==> config.mk <==
export PLATFORM = ihp-sg13g2
export DESIGN_NAME = issue_scheduler
export DESIGN_NICKNAME = d
export VERILOG_FILES = /design/src/rtl/issue_scheduler_pkg.sv /design/src/rtl/issue_age_picker.sv /design/src/rtl/issue_scheduler.sv
export SDC_FILE = /design/constraint.sdc
export NUM_CORES = 1
export LEC_CHECK = 0
export ABC_CLOCK_PERIOD_IN_PS = 29200
export BUFFER_PORTS_ARGS = -buffer_cell sg13g2_buf_4
export CAP_MARGIN = 20
export CORE_MARGIN = 22
export CORE_UTILIZATION = 50
export CTS_BUF_LIST = sg13g2_buf_2
export CTS_CLUSTER_DIAMETER = 80
export CTS_CLUSTER_SIZE = 5
export DETAILED_ROUTE_END_ITERATION = 16
export PLACE_DENSITY = 0.7
export REMOVE_ABC_BUFFERS = 1
export SLEW_MARGIN = 20
export SYNTH_ARGS = -nofsm -noshare
export SYNTH_HDL_FRONTEND = slang
export SYNTH_SLANG_ARGS = --single-unit
==> constraint.sdc <==
create_clock -name clk -period 29.2 [get_ports clk]
set_input_delay 4.38 -clock clk [delete_from_list [all_inputs] [get_ports clk]]
set_output_delay 4.38 -clock clk [all_outputs]
set_load 0.01 [all_outputs]
==> src/rtl/issue_scheduler_pkg.sv <==
// rtl/issue_scheduler_pkg.sv - shared constants, types and age helper for the issue scheduler
//
// Purpose: sizing constants for the RS scan, FU count and ROB indexing, plus
// the modular ROB age function used by every select stage.
// Ports: none (package).

package issue_scheduler_pkg;

   localparam int RS_ENTRIES   = 16;
   localparam int NUM_FU       = 3;
   localparam int ROB_IDX_W    = 6;
   localparam int LAT_W        = 3;
   localparam int LS_PER_CYCLE = 1;
   localparam int RS_IDX_W     = $clog2(RS_ENTRIES);
   // Wide enough to count LS grants across every slot in one cycle.
   localparam int LS_CNT_W     = $clog2(NUM_FU + 1);

   typedef logic [ROB_IDX_W-1:0] rob_idx_t;
   typedef logic [RS_IDX_W-1:0]  rs_idx_t;
   typedef logic [LAT_W-1:0]     lat_t;

   // Distance from the ROB head; wraps naturally in ROB_IDX_W bits.
   function automatic rob_idx_t rob_age(input rob_idx_t idx, input rob_idx_t head);
      return idx - head;
   endfunction

endpackage

==> src/rtl/issue_age_picker.sv <==
// rtl/issue_age_picker.sv - combinational oldest-entry selector for one issue slot
//
// Purpose: from an eligible mask and per-entry ages, return the oldest
// entry. LS entries are ignored when ls_allowed is low.
// Ports:
//   eligible   in  RS_ENTRIES           candidate entries
//   is_ls      in  RS_ENTRIES           entry is a load/store address op
//   ages       in  RS_ENTRIES*ROB_IDX_W age per entry, entry e at [e*ROB_IDX_W +: ROB_IDX_W]
//   ls_allowed in  1                    LS entries may still be picked
//   pick_idx   out RS_IDX_W             index of the oldest candidate
//   found      out 1                    a candidate exists

module issue_age_picker
   import issue_scheduler_pkg::*;
(
   input  logic [RS_ENTRIES-1:0]           eligible,
   input  logic [RS_ENTRIES-1:0]           is_ls,
   input  logic [RS_ENTRIES*ROB_IDX_W-1:0] ages,
   input  logic                            ls_allowed,
   output logic [RS_IDX_W-1:0]             pick_idx,
   output logic                            found
);

   logic [ROB_IDX_W-1:0] best_age;

   // Strict less-than keeps the lower index on equal ages.
   always_comb begin
      pick_idx = '0;
      found    = 1'b0;
      best_age = '0;
      for (int e = 0; e < RS_ENTRIES; e++) begin
         if (eligible[e] && (ls_allowed || !is_ls[e])) begin
            if (!found || (ages[e*ROB_IDX_W +: ROB_IDX_W] < best_age)) begin
               found    = 1'b1;
               best_age = ages[e*ROB_IDX_W +: ROB_IDX_W];
               pick_idx = RS_IDX_W'(e);
            end
         end
      end
   end

endmodule

==> src/rtl/issue_scheduler.sv <==
// rtl/issue_scheduler.sv - oldest-first RS-to-FU issue select with FU occupancy tracking
//
// Purpose: each cycle bind up to NUM_FU ready RS entries to free FUs in
// ascending FU order, oldest ROB age first, limited to LS_PER_CYCLE LS ops.
// Grants are registered; per-FU busy counters and a one-cycle grant mask
// keep FUs and RS entries from being double-issued.
// Ports:
//   clk, reset     clock, asynchronous active-high reset
//   flush          synchronous squash of grants, busy counters and mask
//   entry_ready    per-entry ready (valid with operands ready)
//   entry_is_ls    per-entry load/store flag
//   entry_rob_idx  per-entry ROB index, packed
//   entry_latency  per-entry FU occupancy cycles, packed
//   rob_head       oldest ROB index
//   fu_ready       per-FU availability
//   issue_valid    per-slot grant pulse (registered)
//   issue_entry    per-slot granted RS entry, packed
//   issue_is_ls    per-slot granted op is load/store
//   fu_busy        per-FU busy counter nonzero

module issue_scheduler
   import issue_scheduler_pkg::*;
(
   input  logic                            clk,
   input  logic                            reset,
   input  logic                            flush,
   input  logic [RS_ENTRIES-1:0]           entry_ready,
   input  logic [RS_ENTRIES-1:0]           entry_is_ls,
   input  logic [RS_ENTRIES*ROB_IDX_W-1:0] entry_rob_idx,
   input  logic [RS_ENTRIES*LAT_W-1:0]     entry_latency,
   input  logic [ROB_IDX_W-1:0]            rob_head,
   input  logic [NUM_FU-1:0]               fu_ready,
   output logic [NUM_FU-1:0]               issue_valid,
   output logic [NUM_FU*RS_IDX_W-1:0]      issue_entry,
   output logic [NUM_FU-1:0]               issue_is_ls,
   output logic [NUM_FU-1:0]               fu_busy
);

   logic [NUM_FU-1:0]               issue_valid_q, issue_valid_d;
   logic [NUM_FU*RS_IDX_W-1:0]      issue_entry_q, issue_entry_d;
   logic [NUM_FU-1:0]               issue_is_ls_q, issue_is_ls_d;
   logic [NUM_FU*LAT_W-1:0]         busy_cnt_q, busy_cnt_d;
   logic [RS_ENTRIES-1:0]           grant_mask_q, grant_mask_d;

   logic [RS_ENTRIES*ROB_IDX_W-1:0] ages;
   logic [RS_ENTRIES-1:0]           elig_base;
   logic [NUM_FU-1:0]               fu_free;
   logic [NUM_FU-1:0]               slot_grant;
   logic [NUM_FU*RS_IDX_W-1:0]      slot_pick;
   logic [NUM_FU*LAT_W-1:0]         slot_lat;
   logic [NUM_FU-1:0]               slot_ls;

   always_comb begin
      ages = '0;
      for (int e = 0; e < RS_ENTRIES; e++) begin
         ages[e*ROB_IDX_W +: ROB_IDX_W] = rob_age(entry_rob_idx[e*ROB_IDX_W +: ROB_IDX_W], rob_head);
      end
   end

   // Entries granted on the last edge are still visible as ready while the
   // RS clears them; hide them for exactly that one cycle.
   assign elig_base = entry_ready & ~grant_mask_q;

   always_comb begin
      fu_free = '0;
      for (int f = 0; f < NUM_FU; f++) begin
         fu_free[f] = fu_ready[f] && (busy_cnt_q[f*LAT_W +: LAT_W] == '0);
      end
   end

   // Select cascade: stage f sees what earlier stages left over. Each stage
   // keeps its own chain signals so no vector feeds back into itself.
   for (genvar f = 0; f < NUM_FU; f++) begin : g_stage
      logic [RS_ENTRIES-1:0] elig_in;
      logic [RS_ENTRIES-1:0] elig_out;
      logic [LS_CNT_W-1:0]   ls_in;
      logic [LS_CNT_W-1:0]   ls_out;
      logic [RS_IDX_W-1:0]   pick;
      logic                  found;
      logic                  grant;
      logic                  ls_allowed;

      if (f == 0) begin : g_head
         assign elig_in = elig_base;
         assign ls_in   = '0;
      end else begin : g_tail
         assign elig_in = g_stage[f-1].elig_out;
         assign ls_in   = g_stage[f-1].ls_out;
      end

      assign ls_allowed = (ls_in < LS_CNT_W'(LS_PER_CYCLE));

      issue_age_picker u_picker (
         .eligible   (elig_in),
         .is_ls      (entry_is_ls),
         .ages       (ages),
         .ls_allowed (ls_allowed),
         .pick_idx   (pick),
         .found      (found)
      );

      assign grant    = fu_free[f] & found & ~flush;
      assign elig_out = grant ? (elig_in & ~(RS_ENTRIES'(1) << pick)) : elig_in;
      assign ls_out   = (grant && entry_is_ls[pick]) ? (ls_in + LS_CNT_W'(1)) : ls_in;

      assign slot_grant[f]                      = grant;
      assign slot_pick[f*RS_IDX_W +: RS_IDX_W]  = pick;
      assign slot_lat[f*LAT_W +: LAT_W]         = entry_latency[pick*LAT_W +: LAT_W];
      assign slot_ls[f]                         = entry_is_ls[pick];
   end

   always_comb begin
      issue_valid_d = slot_grant;
      issue_entry_d = issue_entry_q;
      issue_is_ls_d = issue_is_ls_q;
      busy_cnt_d    = busy_cnt_q;
      grant_mask_d  = '0;
      for (int f = 0; f < NUM_FU; f++) begin
         if (slot_grant[f]) begin
            grant_mask_d[slot_pick[f*RS_IDX_W +: RS_IDX_W]] = 1'b1;
            issue_entry_d[f*RS_IDX_W +: RS_IDX_W]          = slot_pick[f*RS_IDX_W +: RS_IDX_W];
            issue_is_ls_d[f]                               = slot_ls[f];
            // A zero-latency op still occupies its FU for one cycle.
            if (slot_lat[f*LAT_W +: LAT_W] == '0) begin
               busy_cnt_d[f*LAT_W +: LAT_W] = LAT_W'(1);
            end else begin
               busy_cnt_d[f*LAT_W +: LAT_W] = slot_lat[f*LAT_W +: LAT_W];
            end
         end else if (busy_cnt_q[f*LAT_W +: LAT_W] != '0) begin
            busy_cnt_d[f*LAT_W +: LAT_W] = busy_cnt_q[f*LAT_W +: LAT_W] - LAT_W'(1);
         end
      end
      // Grants are already suppressed under flush, which also empties the mask.
      if (flush) begin
         busy_cnt_d = '0;
      end
   end

   always_ff @(posedge clk or posedge reset) begin
      if (reset) begin
         issue_valid_q <= '0;
         issue_entry_q <= '0;
         issue_is_ls_q <= '0;
         busy_cnt_q    <= '0;
         grant_mask_q  <= '0;
      end else begin
         issue_valid_q <= issue_valid_d;
         issue_entry_q <= issue_entry_d;
         issue_is_ls_q <= issue_is_ls_d;
         busy_cnt_q    <= busy_cnt_d;
         grant_mask_q  <= grant_mask_d;
      end
   end

   assign issue_valid = issue_valid_q;
   assign issue_entry = issue_entry_q;
   assign issue_is_ls = issue_is_ls_q;

   always_comb begin
      fu_busy = '0;
      for (int f = 0; f < NUM_FU; f++) begin
         fu_busy[f] = (busy_cnt_q[f*LAT_W +: LAT_W] != '0);
      end
   end

endmodule
==> flow_summary.json, run 1 <==
{
  "syn_to_final_growth_pct": 10.1,
  "nets": 5190,
  "worstSetupStartpoint": "entry_rob_idx[6]",
  "wire_per_inst_um": 29.6,
  "critPathLaunchType": "primary input",
  "synth_area_leaders": "o21ai_1, buf_8, buf_4",
  "rsz0062_at_grt": "yes",
  "clk_pin_slew_ns": 0.07,
  "fmax_mhz": 32.3,
  "crit_slowest_cell": "or4_2",
  "synth_commonest_cells": "o21ai_1, nand2_1, nor2_1, a21oi_1, buf_4",
  "start_util_pct": 50.6,
  "slew_headroom_pct": 75.1,
  "r2r-start": "grant_mask_q[1]$_DFF_PP0_",
  "cts_tree": "done",
  "synth-main-ff-cell": "dfrbpq_1",
  "fin_setup_tns_ns": -39.00,
  "routed_wl_mm": 148,
  "rows": 80,
  "root_buffer": "buf_2",
  "cts.hold.buffers_added": 0,
  "cts_htree_levels": 3,
  "synth_area_um2": 46700,
  "cap_violations": 0,
  "worstSetupEndpointType": "flip-flop",
  "maxSlewViolCount": 0,
  "synth_top_area_cell": "o21ai_1",
  "fp.dieW_um": 350,
  "io_pins": 209,
  "dr.pass1.iters": 5,
  "clock_sinks": 43,
  "taps": 0,
  "cts_buffers": 9,
  "hold_class": "flip-flop to flip-flop",
  "finalSetupViolCount": 24,
  "min_period_over_period_pct": 106,
  "crit_fanout": 8,
  "antenna_left": 0,
  "clk-insertion-delay-late_ns": 0.31,
  "die_area_um2": 122000,
  "drive_above_1_share_pct": 12.7,
  "ys_seq_elements": 43,
  "synth_top_area_share_pct": 8.79,
  "grt_max_degree": 9,
  "port_buffers": 208,
  "gr-total-overflow": 0,
  "path_delay_family": "compound AO/OA/AOI/OAI gates",
  "period_needed_ns": 31.00,
  "via_per_inst": 6.83,
  "coreArea_um2": 92300,
  "ys_warn_count": 1,
  "wl_metal4_mm": 18.0,
  "synth.avg_cell_area_um2": 11.5,
  "dr.first_iter.drc_count": 3247,
  "dpl-instance-area_um2": 49800,
  "drv_fanout": 0,
  "drc_errors": 0,
  "holdWs_ns": 0.304,
  "place.detailed.hpwl_mm": 125,
  "hold_viol": 0,
  "worst_pin_slew_ns": 0.625,
  "antenna_cells": 0,
  "antenna_found_initial": 0,
  "cpMostUsedCell": "a221oi_1",
  "grt_usage_pct": 14.9,
  "worstPathArrival_ns": 31.16,
  "die_y_um": 350,
  "seq_area_frac_synth_pct": 4.51,
  "critical_path_class": "primary input to flip-flop",
  "cp.required_ns": 29.37,
  "via_count": 34200,
  "wirelength_metal2_mm": 63.4,
  "clock_path_buffers": 2,
  "routed-wl-metal3_mm": 65.6,
  "min_from": "busy_cnt_q[3]$_DFFE_PP0P_",
  "grt_pass1_wl_mm": 216,
  "yosysMostFrequentCell": "o21ai_1",
  "setup_slack_ns": -1.80,
  "outcome": "complete, but fails checks",
  "gp_congestion": 0.609,
  "design_area_um2": 51500,
  "ys_types": 49,
  "critPathBufInv": 39,
  "syn_inst": 4048,
  "grt_pass1_vias": 30800,
  "skew_ns": 0.0282,
  "fillCellCount": 5629,
  "max_stage_delay_ns": 0.26,
  "violations": "setup timing"
}
state kept, by name, indices dropped and copies added (netlist names):
| signal | cells |
|---|---|
| busy_cnt_q | 9 |
| issue_entry | 12 |
| issue_valid | 3 |
| grant_mask_q | 16 |
| issue_is_ls | 3 |
metrics by stage:
stage	worst slack, ns	instances	util, %
5_1_grt	-3.26	5005	55.8
3_5_place_dp	-1.75	4847	53.9
6_report	-1.80	5005	55.8
2_1_floorplan	-5.87	3446	-
3_3_place_gp	-0.975	4847	53.9
4_1_cts	-0.705	4924	54.6
path summary, 6_finish.rpt:
check / to / slack (ns) / depth (start not counted)
min: busy_cnt_q[3]$_DFFE_PP0P_ / 0.30 / 1
max in group asynchronous: issue_is_ls[1]$_DFFE_PP0P_ / 24.11 / 5
max reg2reg: busy_cnt_q[6]$_DFFE_PP0P_ / 2.53 / 195
min reg2reg: busy_cnt_q[3]$_DFFE_PP0P_ / 0.30 / 1
max: busy_cnt_q[6]$_DFFE_PP0P_ / -1.80 / 199
min in group asynchronous: issue_entry[6]$_DFFE_PP0P_ / 4.33 / 2
cells in the final DEF (no fill, tap or decap), types with 32 or more instances in the layout:
master and n:
nor2_1 314, a21o_1 115, nor2b_1 62, a21oi_1 280, dfrbpq_1 43, buf_4 222, nand4_1 42, buf_2 132
or2_1 66, a221oi_1 174, xnor2_1 131, buf_1 1175, nand2_1 414, and2_1 97, nor3_1 99, nand2b_1 97
a21oi_2 55, a22oi_1 124, xor2_1 101, mux2_1 163, inv_1 127, mux2_2 34, nand3_1 140, or3_1 32
o21ai_1 453
area by class of cell:
type                            count  area [um2]  area share [%]
Multi-Input combinational cell   3266       35000            68.0
Timing Repair Buffer             1545       13500            26.2
Sequential cell                    43        2110            4.09
Inverter                          137         787            1.53
Clock buffer                        9        81.6           0.159
Clock inverter                      5        27.2          0.0529
cells by family (layout without fill, tap and decap cells):
group                  after synthesis  count (layout)  synth area share [%]
AND/OR/NAND/NOR                   1611            1611                  30.9
buffers and inverters              739            1696                  21.2
multiplexers                       206             206                  8.50
XOR/XNOR                           232             232                  7.20
flip-flops                          43              43                  4.51
AO/OA/AOI/OAI                     1217            1217                  27.6
routing by layer:
metal	GRT usage (%)	share of wire (%)	up-vias
Metal1	-	-	16000
Metal2	34.7	43	15600
Metal3	24.2	44	2463
Metal4	1.76	12	114
Metal5	0.242	0.83	-
what timing repair did:
item / 4_1_cts / 5_1_grt
cloned: 0 / 0
resized for setup: 27 / 79
endpoints found under the setup margin: 24 / 24
pin swaps: 106 / 158
setup buffers: 63 / 84
Power of run 1 is left out: the tool's default activity adds up to more than one toggle a clock period on the data nets, which glitch-free logic cannot reach.
==> run 2, diff against run 1 <==
BUFFER_PORTS_ARGS = -buffer_cell sg13g2_buf_2   (was -buffer_cell sg13g2_buf_4)
CORE_UTILIZATION = 60   (was 50)
PLACE_DENSITY = 0.82   (was 0.7)
==> run 2 against run 1 <==
The run still ends with setup timing unresolved. Sequential share of layout area about the same. Die area shrank 15%. Non-clock buffer count up 99. Via count rose by 10%. Global-route usage grew 2.7 points. Wire length is 7.1% higher. Largest cell class unchanged.
==> flow_summary.json, run 2 (synthesized netlist as in run 1, its figures left out) <==
{
  "die_y_um": 323,
  "holdWs_ns": 0.304,
  "worstPathArrival_ns": 32.17,
  "violations": "setup timing",
  "taps": 0,
  "start_util_pct": 60.7,
  "clock_path_buffers": 2,
  "clk-insertion-delay-late_ns": 0.29,
  "maxSlewViolCount": 0,
  "routed_wl_mm": 159,
  "antenna_found_initial": 0,
  "critical_path_class": "primary input to flip-flop",
  "skew_ns": 0.0233,
  "final_common_cell": "buf_1",
  "fp.dieW_um": 323,
  "syn_to_final_growth_pct": 10.2,
  "antenna_cells": 0,
  "cpMostUsedCell": "a221oi_1",
  "cts_htree_levels": 3,
  "gr-total-overflow": 0,
  "dr.pass1.iters": 5,
  "wirelength_metal2_mm": 60.0,
  "gp_congestion": 0.631,
  "seqCellArea_um2": 2110,
  "routed-wl-metal3_mm": 62.5,
  "dr.first_iter.drc_count": 4703,
  "nets": 5289,
  "cts.hold.buffers_added": 0,
  "io_pins": 209,
  "wl_metal4_mm": 33.5,
  "grt_usage_pct": 17.7,
  "worstSetupEndpointType": "flip-flop",
  "drive_above_1_share_pct": 14.4,
  "min_period_over_period_pct": 110,
  "largest_register_ffs": 16,
  "setup_slack_ns": -2.81,
  "via_count": 37600,
  "rsz0062_at_grt": "yes",
  "drv_fanout": 0,
  "worst_pin_slew_ns": 0.756,
  "slew_headroom_pct": 69.9,
  "place.detailed.hpwl_mm": 121,
  "port_buffers": 208,
  "period_needed_ns": 32.01,
  "clk_pin_slew_ns": 0.10,
  "hold_class": "flip-flop to flip-flop",
  "via_per_inst": 7.37,
  "cp.required_ns": 29.36,
  "max_stage_delay_ns": 0.34,
  "drc_errors": 0,
  "rows": 73,
  "grt_max_degree": 9,
  "cap_violations": 0,
  "die_area_um2": 104000,
  "layout_common_cells": "buf_1, o21ai_1, nand2_1",
  "crit_fanout": 8,
  "coreArea_um2": 77000,
  "antenna_left": 0,
  "cts_tree": "done",
  "grt_pass1_vias": 31800,
  "cts_buffers": 9,
  "clock_sinks": 43,
  "crit_slowest_cell": "a221oi_1",
  "top_register": "grant_mask_q",
  "hold_viol": 0,
  "multi_input_area_um2": 35200,
  "wire_per_inst_um": 31.1,
  "finalSetupViolCount": 24,
  "fillCellCount": 3798,
  "dpl_worst_slack_ns": -1.53,
  "r2r_setup_slack_ns": 1.58,
  "fmax_mhz": 31.2,
  "grt_pass1_wl_mm": 219,
  "root_buffer": "buf_2",
  "critPathLaunchType": "primary input",
  "outcome": "complete, but fails checks"
}
[run 2: changes by cell type in the layout (fill, tap and decap cells not counted), sizes merged]
cell  previous run  this run
buf           1554      1653
[run 2: area by class of cell]
type | instances | area share, %
multi-input combinational | 3266 | 68.4
clock inverter | 5 | 0.0528
sequential | 43 | 4.09
timing repair buffer | 1644 | 25.8
inverter | 137 | 1.53
clock buffer | 9 | 0.158
[run 2: path summary, 6_finish.rpt]
check                                            startpoint                     endpoint  cells after the start
worst min register to register  issue_entry[10]$_DFFE_PP0P_  issue_entry[10]$_DFFE_PP0P_                      2
max in group asynchronous                             reset   grant_mask_q[12]$_DFF_PP0_                      5
min in group asynchronous                             reset   issue_entry[4]$_DFFE_PP0P_                      2
worst max-delay path                       entry_rob_idx[0]    busy_cnt_q[6]$_DFFE_PP0P_                    212
worst max register to register    grant_mask_q[1]$_DFF_PP0_    busy_cnt_q[6]$_DFFE_PP0P_                    206
worst min-delay path            issue_entry[10]$_DFFE_PP0P_  issue_entry[10]$_DFFE_PP0P_                      2
[run 2: layer usage]
metal	global-route usage, %	part of all wire [%]	vias to the layer above
Metal3	26.6	39	4645
Metal1	-	-	16200
Metal5	0.353	1.7	-
Metal2	41.6	38	16400
Metal4	4.21	21	378
[run 2: critical path, delay by kind of cell]
family,cells,cell delay (ns)
compound gates,85,11.53
xor+xnor,1,0.22
buf+inv,59,6.54
mux,10,1.74
simple gates,57,7.71
[run 2: metrics by stage]
| stage | utilization, % | area (um2) | setup TNS, ns | cells |
|---|---|---|---|---|
| floorplan | - | 37600 | -134.57 | 3446 |
| global placement | 63.2 | 48600 | -5.27 | 4844 |
| detailed placement | 63.2 | 48600 | -32.48 | 4844 |
| CTS | 65.1 | 50100 | -4.96 | 4992 |
| global route | 66.9 | 51500 | -90.68 | 5104 |
| finish | 66.9 | 51500 | -61.40 | 5104 |
[run 2: timing repair]
| item | in CTS | in global routing |
|---|---|---|
| setup endpoints to repair | 24 | 24 |
| hold endpoints to repair | 0 | 0 |
| setup buffers | 134 | 122 |
| pin swaps | 169 | 249 |
| gates resized for setup | 82 | 122 |
Power of run 2 is left out for the same reason.
